**src/rtl/multi_key_filter.sv**
```systemverilog
// N-channel key conditioner: two-flop synchroniser, press/release debounce,
// one-cycle press pulses with optional auto-repeat, and a clean pressed level.
module multi_key_filter #(
   parameter int unsigned N                 = 4,
   parameter bit          ACTIVE_LOW        = 1'b1,
   parameter int unsigned DEBOUNCE_CYC      = 250_000,
   parameter int unsigned REPEAT_DELAY_CYC  = 25_000_000,
   parameter int unsigned REPEAT_PERIOD_CYC = 5_000_000
) (
   input  logic         Clock,
   input  logic         ResetN,
   input  logic         RepeatEn,
   input  logic [N-1:0] In,
   output logic [N-1:0] Out,
   output logic [N-1:0] Level,
   output logic [N-1:0] Strobe
);

   localparam int unsigned MAX_DR  = (DEBOUNCE_CYC > REPEAT_DELAY_CYC) ?
                                     DEBOUNCE_CYC : REPEAT_DELAY_CYC;
   localparam int unsigned MAX_CYC = (MAX_DR > REPEAT_PERIOD_CYC) ?
                                     MAX_DR : REPEAT_PERIOD_CYC;
   localparam int unsigned CW      = $clog2(MAX_CYC) + 1;

   localparam logic [CW-1:0] DB_LOAD = CW'(DEBOUNCE_CYC - 1);
   localparam logic [CW-1:0] RD_LOAD = CW'(REPEAT_DELAY_CYC - 1);
   localparam logic [CW-1:0] RP_LOAD = CW'(REPEAT_PERIOD_CYC - 1);
   localparam logic [N-1:0]  INACTIVE = {N{ACTIVE_LOW}};

   typedef enum logic [1:0] {
      IDLE       = 2'd0,
      PRESS_DB   = 2'd1,
      HELD       = 2'd2,
      RELEASE_DB = 2'd3
   } state_t;

   logic [N-1:0]  sync1;
   logic [N-1:0]  sync2;
   logic [N-1:0]  pressed;

   state_t        state_q [N];
   state_t        state_d [N];
   logic [CW-1:0] cnt_q   [N];
   logic [CW-1:0] cnt_d   [N];
   logic [N-1:0]  out_d;
   logic [N-1:0]  level_d;

   // Synchroniser resets to the idle electrical level so reset never looks like a press
   always_ff @(posedge Clock or negedge ResetN) begin
      if (!ResetN) begin
         sync1 <= INACTIVE;
         sync2 <= INACTIVE;
      end else begin
         sync1 <= In;
         sync2 <= sync1;
      end
   end

   assign pressed = sync2 ^ INACTIVE;

   // State, counter and output registers
   always_ff @(posedge Clock or negedge ResetN) begin
      if (!ResetN) begin
         for (int i = 0; i < int'(N); i++) begin
            state_q[i] <= IDLE;
            cnt_q[i]   <= '0;
         end
         Out   <= '0;
         Level <= '0;
      end else begin
         for (int i = 0; i < int'(N); i++) begin
            state_q[i] <= state_d[i];
            cnt_q[i]   <= cnt_d[i];
         end
         Out   <= out_d;
         Level <= level_d;
      end
   end

   // Per-channel next-state, counter and pulse decode
   always_comb begin
      for (int i = 0; i < int'(N); i++) begin
         state_d[i] = state_q[i];
         cnt_d[i]   = cnt_q[i];
         out_d[i]   = 1'b0;
         level_d[i] = Level[i];

         case (state_q[i])
            IDLE: begin
               if (pressed[i]) begin
                  cnt_d[i]   = DB_LOAD;
                  state_d[i] = PRESS_DB;
               end
            end
            PRESS_DB: begin
               if (!pressed[i]) begin
                  cnt_d[i]   = '0;
                  state_d[i] = IDLE;
               end else if (cnt_q[i] == '0) begin
                  out_d[i]   = 1'b1;
                  level_d[i] = 1'b1;
                  cnt_d[i]   = RD_LOAD;
                  state_d[i] = HELD;
               end else begin
                  cnt_d[i] = cnt_q[i] - CW'(1);
               end
            end
            HELD: begin
               if (!pressed[i]) begin
                  cnt_d[i]   = DB_LOAD;
                  state_d[i] = RELEASE_DB;
               end else if (cnt_q[i] == '0) begin
                  // Expired repeat timer parks at zero until RepeatEn allows a pulse
                  if (RepeatEn) begin
                     out_d[i] = 1'b1;
                     cnt_d[i] = RP_LOAD;
                  end
               end else begin
                  cnt_d[i] = cnt_q[i] - CW'(1);
               end
            end
            RELEASE_DB: begin
               if (pressed[i]) begin
                  cnt_d[i]   = RP_LOAD;
                  state_d[i] = HELD;
               end else if (cnt_q[i] == '0) begin
                  level_d[i] = 1'b0;
                  state_d[i] = IDLE;
               end else begin
                  cnt_d[i] = cnt_q[i] - CW'(1);
               end
            end
            default: begin
               cnt_d[i]   = '0;
               state_d[i] = IDLE;
            end
         endcase
      end
   end

   always_comb begin
      for (int i = 0; i < int'(N); i++) begin
         Strobe[i] = (state_q[i] == IDLE);
      end
   end

endmodule

```
**config.mk**
```make
export PLATFORM = ihp-sg13g2
export DESIGN_NAME = multi_key_filter
export DESIGN_NICKNAME = d
export VERILOG_FILES = /design/src/rtl/multi_key_filter.sv
export SDC_FILE = /design/constraint.sdc
export NUM_CORES = 1
export LEC_CHECK = 0
export ABC_AREA = 1
export BUFFER_PORTS_ARGS = -buffer_cell sg13g2_buf_2
export CORE_MARGIN = 35
export CORE_UTILIZATION = 45
export CTS_CLUSTER_DIAMETER = 150
export DETAILED_ROUTE_END_ITERATION = 8
export HOLD_SLACK_MARGIN = 0.12
export SLEW_MARGIN = 30
export SYNTH_ARGS = -nofsm -noshare
export SYNTH_HDL_FRONTEND = slang
export SYNTH_SLANG_ARGS = --single-unit
export TNS_END_PERCENT = 30
```
**constraint.sdc**
```tcl
create_clock -name Clock -period 2.11 [get_ports Clock]
set_input_delay 0.1055 -clock Clock [delete_from_list [all_inputs] [get_ports Clock]]
set_output_delay 0.1055 -clock Clock [all_outputs]
set_load 0.02 [all_outputs]
```
==> impl_metrics.ini, run 1 <==
[final_layout]
layout-drive-gt1-share = 0.116
nets = 1098
num-fill-cells = 1706
mostFrequentLayoutCells = nand2_1, inv_1, dfrbpq_1
syn_to_final_growth_pct = 13.4
multiInputGateArea_mm2 = 0.00615
stdcell_area_mm2 = 0.0154
final_common_cell = nand2_1
regArea_mm2 = 0.00627
antenna_cells = 0
final_cells = 1089

[placed_design]
dp.cells = 1026
gp_congestion = 0.469
portBuffers = 18
hpwl_um = 16600
placed_area_mm2 = 0.0138

[clock_tree]
numCtsBuffers = 49
clockBufferDepth = 3
cts_tree = built
clk_latency_ns = 0.37
cts-root-buf = buf_8
clk_pin_slew_ns = 0.02
cts_num_sinks = 128
cts-htree-levels = 5

[sta]
slew_headroom = 0.777
hold_viol_final = 0
drv_fanout = 1
tightest_slew_ns = 0.559
finalSetupViolations = 0
fin_skew_ns = 0.00785
drv_slew = 0
min_period_ns = 1.92
max_clock_freq_mhz = 521
fin_crit_sh = 0.909

[grt]
grt_util_all_layers = 0.0515
overflow = 0
grt_pass1_wl_um = 37100
grt_max_degree = 17
antenna_found_initial = 0
grt_pass1_vias = 6444

[drt]
wl_per_cell_um = 20.5
remaining_drc_errors = 0
drt_iter0_drc = 220
wl_um = 22400
vias = 6340
drtPass1Iterations = 4
ant_nets = 0
wl_metal4_um = 333
route.metal3.wl_um = 9900
vias_per_cell = 5.82
metal2_length_um = 12100

[logic_synthesis]
synth_compound_area_frac = 0.113
synth_area_mm2 = 0.0136
synth-seq-area-share = 0.460
yosys.area_share.simple = 0.288
ys_ff_latch = 128
syn-num-nets = 997
netlist_instances = 990
syn_avg_cell_area_um2 = 13.8
synthTopCellsByArea = dfrbpq_1, nand2_1, nor2_1, a21oi_1, inv_1
yosys.area.top_type = dfrbpq_1
synthXorXnorAreaFrac = 0.0501
yosys-mux-area-fraction = 0
synth_warnings = 1
synth_comb_area_leader = simple AND/OR/NAND/NOR gates
yosysTopAreaCellShare = 0.460
synthDistinctLibCells = 31

[min_path]
hp-start = sync1[2]
hp-class = reg2reg

[power]
power_density_mw_per_mm2 = 524
p_leak_uw = 0.969
p_total_uw = 8090
irDropWorstVdd_v = 0.0156

[critical_path]
cp-end-kind = flop
reg2reg_depth = 15
cp_common_cell = nor2_2
slowest_delay_ns = 0.20
rr_startpoint = cnt_q[27]
start_kind = flop
rr_endpoint = cnt_q[41]
cp-startpoint = cnt_q[27]
crit_buf_inv = 2
critical_path.cell_chain = nor2_2 > nand2_2 > nor2_2 > nand3_1 > nor2_2 > nand4_1 > nor3_2 > nand3_1 > nor2_2 > nand2_1 > nand2_1 > buf_1 > buf_2 > a21oi_1 > nand2_1
critical-path-top-delay-family = simple AND/OR/NAND/NOR gates
worstPathArrival_ns = 2.17
crit_required_ns = 2.36
cp_slowest_cell = dfrbpq_1
path_class = reg2reg
cp.depth = 15
reg2reg_slack_ns = 0.19
crit_path_end = cnt_q[41]
crit_path_max_fanout = 7

[run_status]
status = complete, but fails checks
violations = fanout limit

[floorplanning]
num_rows = 45
initial_core_util = 0.461
die_width_um = 244
placeableCoreArea_mm2 = 0.0296
die_h_um = 244
ios = 19
dieArea_mm2 = 0.0595
n_tap_cell = 0

[flow_run]
drv_cap = 0
## how the worst min path moves through the flow
stage | cells past startpoint | slack (ns) | to
finish | 0 | 0.19 | sync2[2]
global route | 3 | 0.17 | sync1[3]
CTS | 3 | 0.17 | sync1[3]
detailed placement | 0 | 0.18 | sync2[2]
global placement | 0 | 0.19 | sync2[3]
floorplan | 1 | 0.16 | sync1[0]
## layer usage
| metal | up-vias | share of wire | track usage |
|---|---|---|---|
| Metal1 | 3443 | - | - |
| Metal5 | - | 0 | 0 |
| Metal2 | 2829 | 0.54 | 0.126 |
| Metal3 | 68 | 0.44 | 0.0842 |
| Metal4 | 0 | 0.015 | 0 |
## synth_stat cells (all sizes together)
cell type    n
nand2b      22
nor2       122
xor2         7
dfrbpq     128
o21ai       72
a221oi       3
nand2      217
buf         37
a21o         3
inv        139
nand3b       2
and2         3
and3         2
a22oi        5
nand3       46
xnor2       40
a21oi       83
nor3        27
nor4        10
nor2b       11
nand4       11
## kinds of logic (layout without fill, tap and decap cells)
group / Yosys count / in the layout
buffers and inverters: 176 / 275
flip-flops: 128 / 128
AO/OA/AOI/OAI: 166 / 166
XOR/XNOR: 47 / 47
AND/OR/NAND/NOR: 473 / 473
## registers in the layout, summed over array words and instances, names as in the netlist
signal and cells:
cnt_q 104, state_q 8, Level 4, Out 4, sync1 4, sync2 4
## what timing repair did
item	4_1_cts	5_1_grt
setup buffers	0	8
resized for setup	0	7
setup endpoints to repair	0	49
hold endpoints to repair	10	0
hold buffers	6	0
## worst reg2reg max path, stage by stage, from the launching register on
cell and delay (ns):
dfrbpq_1 0.20, nor2_2 0.09, nand2_2 0.07, nor2_2 0.09, nand3_1 0.16, nor2_2 0.11, nand4_1 0.15, nor3_2 0.11
nand3_1 0.17, nor2_2 0.10, nand2_1 0.06, nand2_1 0.10, buf_1 0.15, buf_2 0.14, a21oi_1 0.08, nand2_1 0.04
## layout make-up
type,instances,share of cell area
clock buffer,49,0.0974
inverter,139,0.0498
multi-input combinational,686,0.398
sequential,128,0.406
timing repair buffer,87,0.0488
## where the power goes
part / internal (uW) / switching, uW
clock: 2240 / 893
combinational: 395 / 656
sequential: 3720 / 189
## stage by stage
step	setup WS [ns]	TNS, ns	hold WS, ns	util
final	0.191	0	0.191	0.523
after global routing	-0.00734	-0.0137	0.168	0.523
after CTS	0.0981	0	0.171	0.520
after detailed placement	0.107	0	0.184	0.466
after global placement	0.168	0	0.185	0.466
after floorplan	0.350	0	0.156	-
(Power assumes the default switching activity.)
==> run 2, diff against run 1 <==
MAX_ROUTING_LAYER = Metal4   (was unset)
==> impl_metrics.ini, run 2 (same netlist as run 1, synthesis figures left out) <==
[critical_path]
reg2reg_slack_ns = 0.20
path_class = reg2reg
crit_path_max_fanout = 7
cp_slowest_cell = dfrbpq_1
cp-end-kind = flop
start_kind = flop
worstPathArrival_ns = 2.16
reg2reg_depth = 15
rr_startpoint = cnt_q[27]
cp-startpoint = cnt_q[27]
cp_common_cell = nor2_2
critical_path.cell_chain = nor2_2 > nand2_2 > nor2_2 > nand3_1 > nor2_2 > nand4_1 > nor3_2 > nand3_1 > nor2_2 > nand2_1 > nand2_1 > buf_1 > buf_2 > a21oi_1 > nand2_1
crit_buf_inv = 2
rr_endpoint = cnt_q[41]
slowest_delay_ns = 0.20
crit_required_ns = 2.36
critical-path-top-delay-family = simple AND/OR/NAND/NOR gates

[power]
power_density_mw_per_mm2 = 524
p_leak_uw = 0.971
irDropWorstVdd_v = 0.0156

[final_layout]
nets = 1096
stdcell_area_mm2 = 0.0154
mostFrequentLayoutCells = nand2_1, inv_1, dfrbpq_1
largest_register_ffs = 104
antenna_cells = 0
regMostFlops = cnt_q
final_common_cell = nand2_1
top_regs = cnt_q: 104 flops, state_q: 8 flops
syn_to_final_growth_pct = 13.3
fin_util = 0.522
layout-drive-gt1-share = 0.117

[drt]
remaining_drc_errors = 0
metal2_length_um = 12100
wl_per_cell_um = 20.6
drt_iter0_drc = 243
vias = 6342
drtPass1Iterations = 4
route.metal3.wl_um = 9820
vias_per_cell = 5.83
ant_nets = 0
wl_um = 22300
wl_metal4_um = 405

[sta]
drv_slew = 0
rsz0062_at_grt = true
drv_fanout = 1
tightest_slew_ns = 0.549
hold_viol_final = 0
fin_skew_ns = 0.0158
fin_crit_sh = 0.905
finalSetupViolations = 0
min_period_ns = 1.91
slew_headroom = 0.781
holdWs_ns = 0.190
max_clock_freq_mhz = 524

[floorplanning]
initial_core_util = 0.461
die_width_um = 244
die_h_um = 244
placeableCoreArea_mm2 = 0.0296
num_rows = 45
ios = 19
dieArea_mm2 = 0.0595
n_tap_cell = 0

[run_status]
violations = fanout limit
status = complete, but fails checks

[grt]
overflow = 0
grt_pass1_wl_um = 37200
grt_pass1_vias = 6484
grt_max_degree = 17
grt_util_all_layers = 0.0712
antenna_found_initial = 0

[min_path]
holdPathStages = 0
hp-class = reg2reg
whs_endpoint = sync2[2]
hp-start = sync1[2]

[placed_design]
gp_congestion = 0.575
placed_area_mm2 = 0.0138
portBuffers = 18
hpwl_um = 16600

[clock_tree]
cts-root-buf = buf_8
clk_latency_ns = 0.37
numCtsBuffers = 49
cts-htree-levels = 5
cts_num_sinks = 128
clk_pin_slew_ns = 0.02
clockBufferDepth = 3
cts_tree = built

[flow_run]
drv_cap = 0
-- run 2: cell type report --
cell class                 count  area [um^2]
fill                        1704        14100
sequential                   128         6270
multi-input combinational    686         6150
clock buffer                  49         1500
inverter                     139          769
timing repair buffer          85          740
-- run 2: power breakdown --
| part | internal [uW] | switching [uW] | total (uW) |
|---|---|---|---|
| combinational | 394 | 654 | 1050 |
| sequential | 3720 | 188 | 3900 |
| clock | 2240 | 895 | 3140 |
-- run 2: worst max path at each step --
stage | slack, ns | cells after the start | end
2_1_floorplan | 0.35 | 13 | cnt_q[57]
5_1_grt | -0.005 | 15 | cnt_q[41]
3_5_place_dp | 0.11 | 15 | cnt_q[41]
4_1_cts | 0.1 | 15 | cnt_q[41]
6_report | 0.20 | 15 | cnt_q[41]
3_3_place_gp | 0.17 | 14 | cnt_q[17]
-- run 2: what timing repair did --
item | CTS | global route
hold buffers | 6 | 0
gates resized for setup | 0 | 8
endpoints found under the setup margin | 0 | 49
setup buffers | 0 | 6
hold endpoints to repair | 10 | 0
-- run 2: through the flow --
step	std cells	setup WS [ns]	setup TNS (ns)	power, uW
final	1087	0.201	0	8090
after CTS	1081	0.0981	0	8130
after global routing	1087	-0.00536	-0.0166	8430
after global placement	1026	0.168	0	4960
after floorplan	990	0.350	0	4700
after detailed placement	1026	0.107	0	4970
-- run 2: metal layers --
layer / track usage / share of wire / vias up
Metal1: - / - / 3443
Metal2: 0.127 / 0.54 / 2835
Metal3: 0.0832 / 0.44 / 64
Metal4: 0 / 0.018 / 0
Metal5: - / 0 / -
-- run 2: worst register-to-register path: cells and delay by family (launching register included) --
kind            cells  stage delay [ns]
simple gates       12             1.24
buf+inv             2             0.28
compound gates      1             0.08
flops               1             0.20
